**config.mk**
```make
export PLATFORM = asap7
export DESIGN_NAME = rangefinder_sample_capture_ctrl
export DESIGN_NICKNAME = d
export VERILOG_FILES = /design/src/rtl/rangefinder_sample_capture_ctrl.sv
export SDC_FILE = /design/constraint.sdc
export NUM_CORES = 1
export LEC_CHECK = 0
export ABC_AREA = 1
export ABC_CLOCK_PERIOD_IN_PS = 344
export BUFFER_PORTS_ARGS = -buffer_cell BUFx2_ASAP7_75t_R
export CORE_AREA = 1 1 11.8 12
export CORNER = TC
export CTS_BUF_LIST = BUFx8_ASAP7_75t_R BUFx16f_ASAP7_75t_R
export CTS_CLUSTER_DIAMETER = 10
export CTS_CLUSTER_SIZE = 8
export DETAILED_ROUTE_END_ITERATION = 16
export DIE_AREA = 0 0 12.8 13
export PLACE_DENSITY_LB_ADDON = 0.15
export SETUP_SLACK_MARGIN = 5.0
export SKIP_LAST_GASP = 1
export SYNTH_ARGS = -nofsm -noshare
export SYNTH_HDL_FRONTEND = slang
export SYNTH_SLANG_ARGS = --single-unit
```
**constraint.sdc**
```tcl
# times in ps, capacitances in fF
create_clock -name clk -period 344 [get_ports clk]
set_input_delay 68.8 -clock clk [delete_from_list [all_inputs] [get_ports clk]]
set_output_delay 68.8 -clock clk [all_outputs]
set_load 5 [all_outputs]
```
**src/rtl/rangefinder_sample_capture_ctrl.sv**
```systemverilog
`default_nettype none
// ============================================================================
// Module      : rangefinder_sample_capture_ctrl
// Description : Writes the sample stream into a circular sample RAM, keeps
//               pretrig_len pre-trigger samples and closes the record once the
//               rest of the RAM holds post-trigger samples. The optional
//               forced-trigger timer is enabled by RANGEFINDER_CAPTURE_TIMEOUT_EN.
// Revision    : 1.0 - initial release
// ============================================================================
module rangefinder_sample_capture_ctrl #(
    parameter int ADDR_W      = 8,
    parameter int DATA_W      = 8,
    parameter int TIMEOUT_CYC = 65535
) (
    input  logic              clk,
    input  logic              reset_n,
    input  logic              arm,
    input  logic              abort,
    input  logic [ADDR_W-1:0] pretrig_len,
    input  logic              trigger,
    input  logic              sample_valid,
    input  logic [DATA_W-1:0] sample_data,
    output logic [ADDR_W-1:0] ram_address,
    output logic              ram_chipselect,
    output logic              ram_write,
    output logic [DATA_W-1:0] ram_writedata,
    output logic              busy,
    output logic              done,
    output logic [ADDR_W-1:0] start_addr,
    output logic              timed_out
);

    localparam logic [ADDR_W:0]   c_depth   = {1'b1, {ADDR_W{1'b0}}};
    localparam logic [ADDR_W:0]   c_one_ext = {{ADDR_W{1'b0}}, 1'b1};
    localparam logic [ADDR_W-1:0] c_one     = {{(ADDR_W-1){1'b0}}, 1'b1};

    typedef enum logic [2:0] {
        S_IDLE      = 3'd0,
        S_PRE       = 3'd1,
        S_WAIT_TRIG = 3'd2,
        S_POST      = 3'd3,
        S_DONE      = 3'd4
    } state_t;

    state_t            r_state;
    logic [ADDR_W-1:0] r_wr_ptr;
    logic [ADDR_W-1:0] r_pre_cnt;
    logic [ADDR_W-1:0] r_plen;
    logic [ADDR_W:0]   r_post_cnt;
    logic [ADDR_W-1:0] r_ram_address;
    logic [DATA_W-1:0] r_ram_writedata;
    logic              r_ram_write;
    logic              r_busy;
    logic              r_done;
    logic [ADDR_W-1:0] r_start_addr;
    logic              r_timed_out;

    logic              w_active;
    logic              w_accept;
    logic              w_timeout;
    logic              w_fire;
    logic [ADDR_W:0]   w_post_init;
    logic [ADDR_W:0]   w_pre_next;

    assign w_active    = (r_state == S_PRE) || (r_state == S_WAIT_TRIG) || (r_state == S_POST);
    assign w_accept    = w_active && sample_valid && !abort;
    assign w_fire      = (r_state == S_WAIT_TRIG) && (trigger || w_timeout);
    assign w_post_init = c_depth - {1'b0, r_plen};
    assign w_pre_next  = {1'b0, r_pre_cnt} + c_one_ext;

`ifdef RANGEFINDER_CAPTURE_TIMEOUT_EN
    logic [15:0] r_timer;

    // Held at zero outside WAIT_TRIG, so it restarts on every entry.
    always_ff @(posedge clk) begin
        if (!reset_n) begin
            r_timer <= 16'd0;
        end else if (r_state != S_WAIT_TRIG) begin
            r_timer <= 16'd0;
        end else begin
            r_timer <= r_timer + 16'd1;
        end
    end

    assign w_timeout = (r_timer == 16'(TIMEOUT_CYC - 1)) && !trigger;
`else
    assign w_timeout = 1'b0 & (TIMEOUT_CYC != 0);
`endif

    always_ff @(posedge clk) begin
        if (!reset_n) begin
            r_state         <= S_IDLE;
            r_wr_ptr        <= '0;
            r_pre_cnt       <= '0;
            r_plen          <= '0;
            r_post_cnt      <= '0;
            r_ram_address   <= '0;
            r_ram_writedata <= '0;
            r_ram_write     <= 1'b0;
            r_busy          <= 1'b0;
            r_done          <= 1'b0;
            r_start_addr    <= '0;
            r_timed_out     <= 1'b0;
        end else begin
            r_ram_write <= w_accept;
            if (w_accept) begin
                r_ram_address   <= r_wr_ptr;
                r_ram_writedata <= sample_data;
                r_wr_ptr        <= r_wr_ptr + c_one;
            end

            case (r_state)
                S_IDLE, S_DONE: begin
                    if (abort) begin
                        r_state <= S_IDLE;
                    end else if (arm) begin
                        r_plen      <= pretrig_len;
                        r_wr_ptr    <= '0;
                        r_pre_cnt   <= '0;
                        r_done      <= 1'b0;
                        r_timed_out <= 1'b0;
                        r_busy      <= 1'b1;
                        r_state     <= (pretrig_len == '0) ? S_WAIT_TRIG : S_PRE;
                    end
                end

                S_PRE: begin
                    if (abort) begin
                        r_state <= S_IDLE;
                        r_busy  <= 1'b0;
                    end else if (w_accept) begin
                        r_pre_cnt <= r_pre_cnt + c_one;
                        if (w_pre_next == {1'b0, r_plen}) begin
                            r_state <= S_WAIT_TRIG;
                        end
                    end
                end

                S_WAIT_TRIG: begin
                    if (abort) begin
                        r_state <= S_IDLE;
                        r_busy  <= 1'b0;
                    end else if (w_fire) begin
                        r_start_addr <= r_wr_ptr - r_plen;
                        r_timed_out  <= w_timeout;
                        // A sample arriving with the trigger is already post-trigger.
                        if (w_accept) begin
                            r_post_cnt <= w_post_init - c_one_ext;
                            if (w_post_init == c_one_ext) begin
                                r_state <= S_DONE;
                                r_busy  <= 1'b0;
                                r_done  <= 1'b1;
                            end else begin
                                r_state <= S_POST;
                            end
                        end else begin
                            r_post_cnt <= w_post_init;
                            r_state    <= S_POST;
                        end
                    end
                end

                S_POST: begin
                    if (abort) begin
                        r_state <= S_IDLE;
                        r_busy  <= 1'b0;
                    end else if (w_accept) begin
                        r_post_cnt <= r_post_cnt - c_one_ext;
                        if (r_post_cnt == c_one_ext) begin
                            r_state <= S_DONE;
                            r_busy  <= 1'b0;
                            r_done  <= 1'b1;
                        end
                    end
                end

                default: begin
                    r_state <= S_IDLE;
                    r_busy  <= 1'b0;
                end
            endcase
        end
    end

    assign ram_address    = r_ram_address;
    assign ram_chipselect = r_ram_write;
    assign ram_write      = r_ram_write;
    assign ram_writedata  = r_ram_writedata;
    assign busy           = r_busy;
    assign done           = r_done;
    assign start_addr     = r_start_addr;
    assign timed_out      = r_timed_out;

endmodule
`default_nettype wire

```
# == After elaboration in Yosys (flattened, before gate mapping) ==
# Index checks and enable logic that the tools add are counted.
# word_totals
mem_bits_rw,0
register_bits,64
input_bits,22
out_inout_bits,29
n_memories,0
romBits,0
latch_bits,0
# op_classes
n_reduce_logical,21
muxes,53
addsub,7
n_eq_ne,27
n_lt_le_gt_ge,0
shifts,0
bitwise_logic,1
mul,0
div_mod_pow,0
# op_table
op,count
$mux 8,8
$mux 9,5
$mux 3,12
$mux 1,21
$ne 2x2->1 const B,10
$eq 9x1->1 const B,2
$pmux 9 s2,1
$sub 9x1->9 const B,2
$add 8x1->8 const B,2
$pmux 8 s2,1
$ne 3x3->1 const B,5
$reduce_and 5->1,3
$pmux 3 s4,1
$reduce_and 10->1,1
$add 8x1->9 const B,1
$eq 9x8->1,1
$ne 3x2->1 const B,3
$sub 9x8->9 const A,1
$logic_not 8->1,1
$reduce_and 8->1,1
$sub 8x8->8,1
$eq 3x2->1 const B,2
$reduce_and 3->1,2
$reduce_and 6->1,1
15 further kinds,21

# == Longest topological paths before layout ==
# Gate-level depths: netlist (run 1).
# logic_depth
depth_word,9
depth_mapped,11

# == Worst setup path after synthesis (run 1) ==
# No wires, ideal clock.
# synth_timing
kind,register to register
from,reg r_wr_ptr[0]
to,reg r_start_addr[7] (netlist: start_addr[7])
setup_slack_ps,-15.8
setup_time_ps,19.2
stages_incl_launch_ff,11
arrival_time_ps,340.6
synth_period_minus_slack_ps,359.8
path_buffers,0
cell_sequence,DFFHQNx1 > INVx1 > NOR2x1 > FAx1 > OA22x2 > AOI22x1 > FAx1 > OA22x2 > AO22x1 > XOR2x2 > OA21x2
# synth_between
elab_chain_len,1
# synth_rtl
element,line,source
start: declaration,46,logic [ADDR_W-1:0] r_wr_ptr;
start signal: assignment,109,r_wr_ptr <= r_wr_ptr + c_one;
$sub 8x8->8,144,r_start_addr <= r_wr_ptr - r_plen;
end signal: assignment,144,
end: declaration,55,logic [ADDR_W-1:0] r_start_addr;
# No other way between the ends.
# A chain may end at the register's enable or synchronous reset.

# == Final worst setup path (run 1) ==
# Ends and elaborated chain as after synthesis.

==> out/metrics.csv, run 1 <==
stage,metric,value,unit
setup_path,CP Depth,10,
synthesis,Compound-Gate Fraction of Synth Area,26.6,%
setup_path,Worst Setup Path Type,flop to flop,
final_layout,Final Util,56.7,%
floorplanning,die height,13,µm
drt,Detailed Routing Iterations Pass 1,3,
setup_path,startpoint types,flop,
sta,Slew headroom,64.4,%
sta,RSZ-0062 raised after global routing,false,
sta,Setup-failing EPs final,0,
synthesis,Gate Count Post-Synth,474,
pwr,leakage,63.0,nW
sta,worst-margin pin slew,114,ps
floorplanning,Die W,12.8,µm
sta,setup ws final,14.5,ps
pwr,sequential share of power,33.5,%
grt,grt ovf,0,
grt,vias in the first global route,3798,
sta,fin. max-slew vios,0,
final_layout,final cell count without fillers,620,
drt,initial drt markers,45,
placed_design,DP Wirelength,822,µm
setup_path,worst endpoint data arrival time,371,ps
worst_hold_path,worst hold-check path type,primary input to flop,
sta,Final period util,95.8,%
clocking,Hold Buf Count CTS,0,
pwr,Clock Power Share,30.6,%
grt,GRT Util Overall,8.18,%
synthesis,post-synthesis sequential area ratio,32.4,%
clocking,CTS tree,built,
sta,upper clock frequency limit,3030,MHz
pwr,Logic pwr share,35.9,%
setup_path,CP cell instances,"INVx2, NOR2x1, FAx1, OA22x2, AOI22x1, FAx1, OA22x2, AO22x2, XOR2x2, OA21x2",
synthesis,Yosys warning count,1,
placed_design,PortBufs,49,
pwr,Int Pwr,0.546,mW
final_layout,Fill cells,652,
drt,routed len/inst,1.71,µm
placed_design,GP Congestion,0.553,
clocking,"Clk Latency, worst-skew pair",54,ps
sta,Tmin final,330,ps
grt,maximum number of pins on one net before global-route repair,39,
sta,hold slack,41.2,ps
placed_design,area post-placement,62.9,µm²
drt,total wire length,1060,µm
sta,Worst Clk Skew,2.82,ps
synthesis,xor/xnor share of the synthesized area,6.53,%
floorplanning,Die Footprint,166,µm²
floorplanning,I/O pin total,51,
synthesis,count of cell types in the netlist,35,
clocking,CTS resizes,0,
final_layout,final instance area,65.8,µm²
pwr,Power Density,12300,mW/mm²
clocking,CTS root buf,BUFx8,
synthesis,"flops & latches, synth",63,
clocking,H-tree levels,3,
clocking,Num CTS Buffers,9,
final_layout,Multi-input gate area,33.0,µm²
clocking,maximum clock insertion buffer count,2,
pwr,Sw Pwr,0.266,mW
final_layout,fraction of layout cells with a size suffix above 1,42.0,%
setup_path,Worst Path Required,385,ps
floorplanning,row cnt,40,
placed_design,Place WS,11.6,ps
final_layout,number of diodes,0,
clocking,"CTS clk-pin slew, worst paths",15,ps
synthesis,Main synth FF type,DFFHQNx1,
final_layout,# nets final,561,
setup_path,Crit path buffers/inverters,1,
synthesis,main combinational cell family by area after synthesis,compound AO/OA/AOI/OAI gates,
drt,Via-to-Cell Ratio,6.37,
drt,DRC Markers,0,
synthesis,Avg Inst Size Synth,0.120,µm²
setup_path,"Largest delay share family, worst path",compound AO/OA/AOI/OAI gates,
run,max-cap violations,0,
setup_path,CP Max Fanout,3,
run_status,outcome,"finished, final reports clean",
setup_path,Worst setup EP type,flop,
drt,remaining antenna violation count,0,
sta,final hold violations,0,
setup_path,Crit-path slowest cell,DFFHQNx1,
clocking,"Setup Fix Bufs, Post-CTS",0,
synthesis,syn nets,500,
final_layout,most frequent cells in the layout,"INVx1, OA21x2, DFFHQNx1, BUFx2, NOR2x1",
floorplanning,Core Box Area,116,µm²
setup_path,worst r2r path cells,10,
synthesis,post-synthesis async set-or-reset flop share,0,%
final_layout,synth-to-layout area growth,16.0,%
pwr,Peak supply drop,0.00526,V
drt,routed vias,3948,
grt,global-route wire length before repair,1720,µm
worst_hold_path,hold path depth,2,
pwr,Sw Ratio,32.8,%
synthesis,simple-gate portion of the synthesized area,23.5,%
final_layout,Reg area,18.4,µm²
floorplanning,Initial Util,48.9,%
final_layout,"commonest non-fill, non-tap cell in the layout",INVx1,
synthesis,post-synthesis adder-cell area fraction,1.44,%
synthesis,Synth Cell Area,56.7,µm²
setup_path,"Largest stage delay, worst path",58,ps
clocking,Clock Sinks,63,
placed_design,placed cells,604,
-- cell usage after synthesis (3+ instances only) --
master | count | area, µm²
AND2x2 | 30 | 2.62
AND3x1 | 13 | 1.14
AND4x1 | 4 | 0.408
AO21x1 | 23 | 2.01
AOI21x1 | 22 | 2.57
AOI221x1 | 3 | 0.612
BUFx2 | 15 | 1.09
DFFHQNx1 | 63 | 18.4
FAx1 | 4 | 0.816
INVx1 | 80 | 3.50
INVx2 | 5 | 0.292
NAND2x1 | 31 | 2.71
NAND2x2 | 4 | 0.583
NAND3x1 | 4 | 0.642
NOR2x1 | 33 | 2.89
NOR2x2 | 5 | 0.729
OA21x2 | 67 | 6.84
OAI21x1 | 13 | 1.52
OR3x1 | 9 | 0.787
XOR2x2 | 21 | 3.37
-- worst register-to-register path: stages, from the launching register on --
cell and delay [ps]:
DFFHQNx1 58, INVx2 12, NOR2x1 18, FAx1 28
OA22x2 35, AOI22x1 19, FAx1 35, OA22x2 34
AO22x2 27, XOR2x2 32, OA21x2 20
-- cell type report --
type                       count  area share [%]
tap                           80            3.55
tie                            1          0.0665
timing repair buffer          69            8.18
multi-input combinational    306            50.1
sequential                    63            27.9
inverter                      85            5.79
clock inverter                 3           0.266
clock buffer                  13            4.12
-- final timing paths --
kind,from,endpoint,slack [ps]
setup reg to reg,r_wr_ptr[0]$_SDFF_PN0_,start_addr[7]$_SDFFE_PN0P_,14
setup / recovery,r_wr_ptr[0]$_SDFF_PN0_,start_addr[7]$_SDFFE_PN0P_,14
hold / removal,pretrig_len[1],r_plen[1]$_SDFFE_PN0P_,41
hold reg to reg,start_addr[2]$_SDFFE_PN0P_,start_addr[2]$_SDFFE_PN0P_,53
-- metrics by stage --
stage	TNS, ps	power, mW
after detailed placement	0	0.572
after floorplan	-5.04	0.528
after global placement	0	0.570
after global routing	0	0.837
final	0	0.812
after CTS	0	0.816
-- cells by family after synthesis --
kind of cell | after synthesis
buffers and inverters | 104
flip-flops | 63
adder cells (fa/ha/maj) | 4
AO/OA/AOI/OAI | 139
XOR/XNOR | 23
AND/OR/NAND/NOR | 140
other | 1
-- power groups by stage --
stage                     Clock [mW]  Combinational (mW)  Sequential [mW]
after floorplan                    0               0.252            0.276
after global placement             0               0.291            0.279
after detailed placement           0               0.293            0.279
after CTS                      0.251               0.293            0.272
after global routing           0.258               0.305            0.273
final                          0.248               0.292            0.272
-- per-layer routing --
layer  vias up  part of all wire [%]  GRT usage, %  wire (µm)
M1        1628                     -             -          -
M2        2107                    41          18.9        438
M3         163                    47          15.5        497
M4          50                   8.0          2.70         85
M5           0                   3.9          3.01         41
M6           0                     0             0          0
M7           -                     0             0          0
-- registers in the layout, indices dropped and copies added (netlist names), 3 cells and up --
name	cells
r_plen	8
r_pre_cnt	8
ram_writedata	8
r_state	3
r_wr_ptr	8
r_post_cnt	9
start_addr	8
ram_address	8
Power figures use the tool's default switching activity.
==> inputs of run 2 (changes only) <==
CELL_PAD_IN_SITES_DETAIL_PLACEMENT = 0   (was default)
CELL_PAD_IN_SITES_GLOBAL_PLACEMENT = 1   (was default)
CORE_AREA = 1 1 12.8 13   (was 1 1 11.8 12)
DIE_AREA = 0 0 13.8 14   (was 0 0 12.8 13)
==> run 2 against run 1 <==
Against the previous run: sequential share of layout area down 0.14 points; clock power about the same; global-route usage decreased by 0.79 points; utilization decreased by 9.4 points; critical endpoint unchanged; design area up 0.51%; fmax up 1.4%; count of clock-buffer cells in the layout is 1 higher; critical path depth unchanged; setup slack better by 4.5 ps.
==> out/metrics.csv, run 2 (synthesized netlist as in run 1, its figures left out) <==
stage,metric,value,unit
pwr,Power Density,12300,mW/mm²
sta,Worst Clk Skew,2.84,ps
run_status,outcome,"finished, final reports clean",
final_layout,largest reg by FF count,r_post_cnt,
sta,final hold violations,0,
grt,grt ovf,0,
floorplanning,Initial Util,40.5,%
drt,Via-to-Cell Ratio,6.21,
setup_path,Worst Path Required,385,ps
drt,routed wire length on M4,44,µm
setup_path,startpoint types,flop,
placed_design,DP Wirelength,868,µm
sta,Final period util,94.5,%
final_layout,most frequent cells in the layout,"INVx1, OA21x2, DFFHQNx1, BUFx2, NOR2x1",
sta,fin. max-slew vios,0,
grt,global-route wire length before repair,1810,µm
sta,setup ws final,19.0,ps
clocking,maximum clock insertion buffer count,2,
worst_hold_path,hold path depth,3,
final_layout,Final Util,47.3,%
setup_path,r2r setup slk,19,ps
clocking,Clock Sinks,63,
final_layout,max FFs per register,9,
drt,initial drt markers,62,
placed_design,GP Congestion,0.536,
floorplanning,Die W,13.8,µm
clocking,Hold Buf Count CTS,0,
drt,remaining antenna violation count,0,
grt,vias in the first global route,3830,
final_layout,synth-to-layout area growth,16.6,%
clocking,"Clk Latency, worst-skew pair",53,ps
clocking,H-tree levels,3,
drt,Highest Signal Layer,M5,
pwr,leakage,63.0,nW
run,max-cap violations,0,
clocking,CTS root buf,BUFx8,
worst_hold_path,worst hold-check path type,primary input to flop,
floorplanning,Core Box Area,140,µm²
clocking,"CTS clk-pin slew, worst paths",15,ps
drt,M2 Wirelength,482,µm
final_layout,# nets final,562,
sta,worst-margin pin slew,110,ps
floorplanning,I/O pin total,51,
final_layout,"commonest non-fill, non-tap cell in the layout",INVx1,
setup_path,Worst Setup Path Type,flop to flop,
setup_path,reg-to-reg endpoint,start_addr[7]$_SDFFE_PN0P_,
worst_hold_path,Hold Crit Endpoint,r_plen[5]$_SDFFE_PN0P_,
final_layout,fraction of layout cells with a size suffix above 1,42.5,%
setup_path,CP Max Fanout,3,
placed_design,Place WS,7.46,ps
drt,DRC Markers,0,
drt,M3 routed WL,543,µm
setup_path,Worst setup EP type,flop,
setup_path,r2r startpoint,r_wr_ptr[0]$_SDFF_PN0_,
drt,Detailed Routing Iterations Pass 1,3,
grt,GRT Util Overall,7.39,%
pwr,Peak supply drop,0.00348,V
drt,routed vias,3905,
grt,maximum number of pins on one net before global-route repair,39,
floorplanning,row cnt,44,
drt,total wire length,1110,µm
sta,upper clock frequency limit,3080,MHz
sta,Setup-failing EPs final,0,
worst_hold_path,hold path start,pretrig_len[5],
placed_design,PortBufs,49,
floorplanning,Die Footprint,193,µm²
final_layout,number of diodes,0,
clocking,CTS tree,built,
sta,RSZ-0062 raised after global routing,false,
clocking,Num CTS Buffers,9,
sta,Tmin final,325,ps
setup_path,worst endpoint data arrival time,366,ps
sta,Slew headroom,65.7,%
floorplanning,die height,14,µm
sta,setup TNS,0,ps
drt,routed len/inst,1.77,µm
setup_path,worst r2r path cells,10,
-- run 2: per-layer routing --
layer | vias to the layer above | track usage, %
M7 | - | 0
M6 | 0 | 0
M5 | 0 | 2.80
M4 | 50 | 1.71
M3 | 120 | 14.7
M2 | 2104 | 16.7
M1 | 1631 | -
-- run 2: repair_timing --
item | in CTS | in global routing
setup endpoints to repair | 0 | 2
setup buffers | 0 | 1
resized for setup | 0 | 1
-- run 2: report_power, final --
part / switching (mW) / internal (mW) / total [mW]
sequential: 0.0182 / 0.253 / 0.271
clock: 0.0893 / 0.159 / 0.249
combinational: 0.159 / 0.134 / 0.293
-- run 2: worst max path at each step --
stage                                      start                    endpoint  slack, ps  cells after the start
after global placement    r_wr_ptr[0]$_SDFF_PN0_  start_addr[7]$_SDFFE_PN0P_         10                     10
after global routing      r_wr_ptr[0]$_SDFF_PN0_  start_addr[5]$_SDFFE_PN0P_          7                      9
after detailed placement  r_wr_ptr[0]$_SDFF_PN0_  start_addr[7]$_SDFFE_PN0P_          7                     10
after floorplan           r_wr_ptr[0]$_SDFF_PN0_  start_addr[7]$_SDFFE_PN0P_         -5                     10
final                     r_wr_ptr[0]$_SDFF_PN0_  start_addr[7]$_SDFFE_PN0P_         19                     10
after CTS                 r_wr_ptr[0]$_SDFF_PN0_  start_addr[7]$_SDFFE_PN0P_         11                     10
-- run 2: through the flow --
step / hold slack [ps] / instance area [µm²] / power, mW / cells
2_1_floorplan: 51.4 / 56.7 / 0.528 / 474
3_3_place_gp: 53.3 / 63.1 / 0.572 / 612
3_5_place_dp: 54.0 / 63.1 / 0.573 / 612
4_1_cts: 40.3 / 66.0 / 0.819 / 628
5_1_grt: 39.6 / 66.1 / 0.841 / 629
6_report: 41.9 / 66.1 / 0.813 / 629
-- run 2: final cells by class --
type / instances / area, µm²
clock buffer: 14 / 2.74
timing repair buffer: 70 / 5.41
tie: 1 / 0.0437
multi-input combinational: 306 / 33.0
tap: 88 / 2.57
fill: 750 / 73.7
clock inverter: 2 / 0.160
sequential: 63 / 18.4
inverter: 85 / 3.81
-- run 2: worst max-delay path, cell delays in order (launching register included) --
cell and delay [ps]:
DFFHQNx1 58, INVx2 15, NOR2x2 14, FAx1 25, OA22x2 34, AOI22x1 18, FAx1 35, OA22x2 34
AO22x2 27, XOR2x2 32, OA21x2 20
==> inputs of run 3 (changes only) <==
--- a/config.mk
+++ b/config.mk
@@ -18,4 +18,5 @@
 export DETAILED_ROUTE_END_ITERATION = 16
 export DIE_AREA = 0 0 13.8 14
+export HOLD_SLACK_MARGIN = 3.0
 export PLACE_DENSITY_LB_ADDON = 0.15
 export SETUP_SLACK_MARGIN = 5.0
==> constraint.sdc (replaced) <==
# times in ps, capacitances in fF
create_clock -name clk -period 344 [get_ports clk]
set_input_delay 86 -clock clk [delete_from_list [all_inputs] [get_ports clk]]
set_output_delay 86 -clock clk [all_outputs]
set_load 5 [all_outputs]
==> run 3 against run 2 <==
Against the previous run: clock power about the same; critical endpoint unchanged; die area unchanged; largest power group unchanged; first-iteration DRC count is 19% lower; critical path type unchanged.
==> out/metrics.csv, run 3 (synthesized netlist as in run 1, its figures left out) <==
stage,metric,value,unit
grt,GRT Util Overall,7.34,%
worst_hold_path,worst hold-check path type,flop to flop,
setup_path,Worst Path Required,393,ps
final_layout,synth-to-layout area growth,16.6,%
placed_design,Place WS,6.15,ps
drt,remaining antenna violation count,0,
grt,maximum number of pins on one net before global-route repair,39,
clocking,CTS tree,built,
worst_hold_path,hold path depth,1,
grt,vias in the first global route,3766,
run_status,outcome,"finished, final reports clean",
placed_design,PortBufs,49,
drt,DRC Markers,0,
floorplanning,die height,14,µm
final_layout,number of diodes,0,
sta,Worst Clk Skew,2.93,ps
clocking,CTS root buf,BUFx8,
drt,initial drt markers,50,
pwr,Peak supply drop,0.00242,V
clocking,maximum clock insertion buffer count,2,
clocking,"CTS clk-pin slew, worst paths",16,ps
clocking,Num CTS Buffers,9,
final_layout,Fill cells,792,
final_layout,# nets final,562,
final_layout,Final Util,47.3,%
floorplanning,Die W,13.8,µm
setup_path,startpoint types,flop,
clocking,Hold Buf Count CTS,0,
sta,setup ws final,13.0,ps
placed_design,GP Congestion,0.526,
floorplanning,Die Footprint,193,µm²
clocking,"Clk Latency, worst-skew pair",53,ps
setup_path,Worst setup EP type,flop,
placed_design,DP Wirelength,864,µm
sta,Tmin final,331,ps
final_layout,fraction of layout cells with a size suffix above 1,42.5,%
clocking,H-tree levels,3,
clocking,Clock Sinks,63,
final_layout,"commonest non-fill, non-tap cell in the layout",INVx1,
floorplanning,I/O pin total,51,
final_layout,most frequent cells in the layout,"INVx1, OA21x2, DFFHQNx1, BUFx2, NOR2x1",
drt,M3 routed WL,518,µm
sta,RSZ-0062 raised after global routing,true,
pwr,Power Density,12300,mW/mm²
drt,routed wire length on M4,57,µm
floorplanning,row cnt,44,
drt,M2 Wirelength,485,µm
drt,total wire length,1100,µm
setup_path,worst r2r path cells,10,
grt,grt ovf,0,
drt,routed vias,3949,
grt,global-route wire length before repair,1800,µm
sta,fin. max-slew vios,0,
sta,worst-margin pin slew,122,ps
pwr,leakage,63.0,nW
drt,Via-to-Cell Ratio,6.28,
floorplanning,Core Box Area,140,µm²
sta,upper clock frequency limit,3020,MHz
floorplanning,Initial Util,40.5,%
drt,routed len/inst,1.75,µm
run,max-cap violations,0,
sta,Setup-failing EPs final,0,
drt,Detailed Routing Iterations Pass 1,3,
setup_path,Worst Setup Path Type,flop to flop,
setup_path,worst endpoint data arrival time,380,ps
sta,final hold violations,0,
setup_path,CP Max Fanout,3,
final_layout,largest reg by FF count,r_post_cnt,
final_layout,max FFs per register,9,
sta,Final period util,96.2,%
sta,Slew headroom,62.0,%
## run 3: cell counts in the layout (fill, tap and decap cells not counted)
Identical to the previous run, type by type.
## run 3: per-layer routing
metal | up-vias | part of all wire [%] | track usage, %
M4 | 53 | 5.2 | 1.71
M6 | 0 | 0 | 0
M3 | 158 | 47 | 14.1
M7 | - | 0 | 0
M2 | 2107 | 44 | 17.2
M1 | 1631 | - | -
M5 | 0 | 3.7 | 2.95
## run 3: critical path, cell delays in order (launching register included)
cell and delay, ps:
DFFHQNx1 56, INVx2 20, NOR2x2 16, FAx1 34
OA22x2 32, AOI22x1 14, FAx1 44, OA22x2 38
AO22x2 21, XOR2x2 26, OA21x2 23
## run 3: repair_timing
action	CTS	global route
resized for setup	0	1
endpoints found under the setup margin	0	2
setup buffers	0	0
## run 3: layout make-up
type / instances / area, µm² / share of cell area (%)
tie cells: 1 / 0.0437 / 0.0662
clock buffers: 14 / 2.74 / 4.15
clock inverters: 2 / 0.160 / 0.243
well taps: 88 / 2.57 / 3.88
inverters: 85 / 3.81 / 5.76
multi-input cells: 306 / 33.0 / 49.9
flip-flops and latches: 63 / 18.4 / 27.8
repair buffers: 70 / 5.41 / 8.18
## run 3: path summary, 6_finish.rpt
check	from	end	slack, ps
setup reg to reg	r_wr_ptr[0]$_SDFF_PN0_	start_addr[7]$_SDFFE_PN0P_	13
hold / removal	done$_SDFFE_PN0P_	done$_SDFFE_PN0P_	54
hold reg to reg	done$_SDFFE_PN0P_	done$_SDFFE_PN0P_	54
setup / recovery	r_wr_ptr[0]$_SDFF_PN0_	start_addr[7]$_SDFFE_PN0P_	13
## run 3: metrics by stage
stage | hold WS, ps | TNS (ps) | total power, mW | area, µm² | instances
6_report | 53.5 | 0 | 0.814 | 66.1 | 629
5_1_grt | 54.8 | 0 | 0.843 | 66.1 | 629
4_1_cts | 54.0 | 0 | 0.820 | 66.0 | 629
3_5_place_dp | 53.9 | 0 | 0.575 | 63.1 | 613
3_3_place_gp | 53.4 | 0 | 0.575 | 63.1 | 613
2_1_floorplan | 51.4 | -5.04 | 0.528 | 56.7 | 474
## run 3: report_power, final
part	internal, mW	switching [mW]	total [mW]	leakage, nW
Clock	0.159	0.0886	0.248	4.07
Sequential	0.253	0.0181	0.271	13.9
Combinational	0.135	0.160	0.295	45.0
Total	0.547	0.267	0.814	63.0
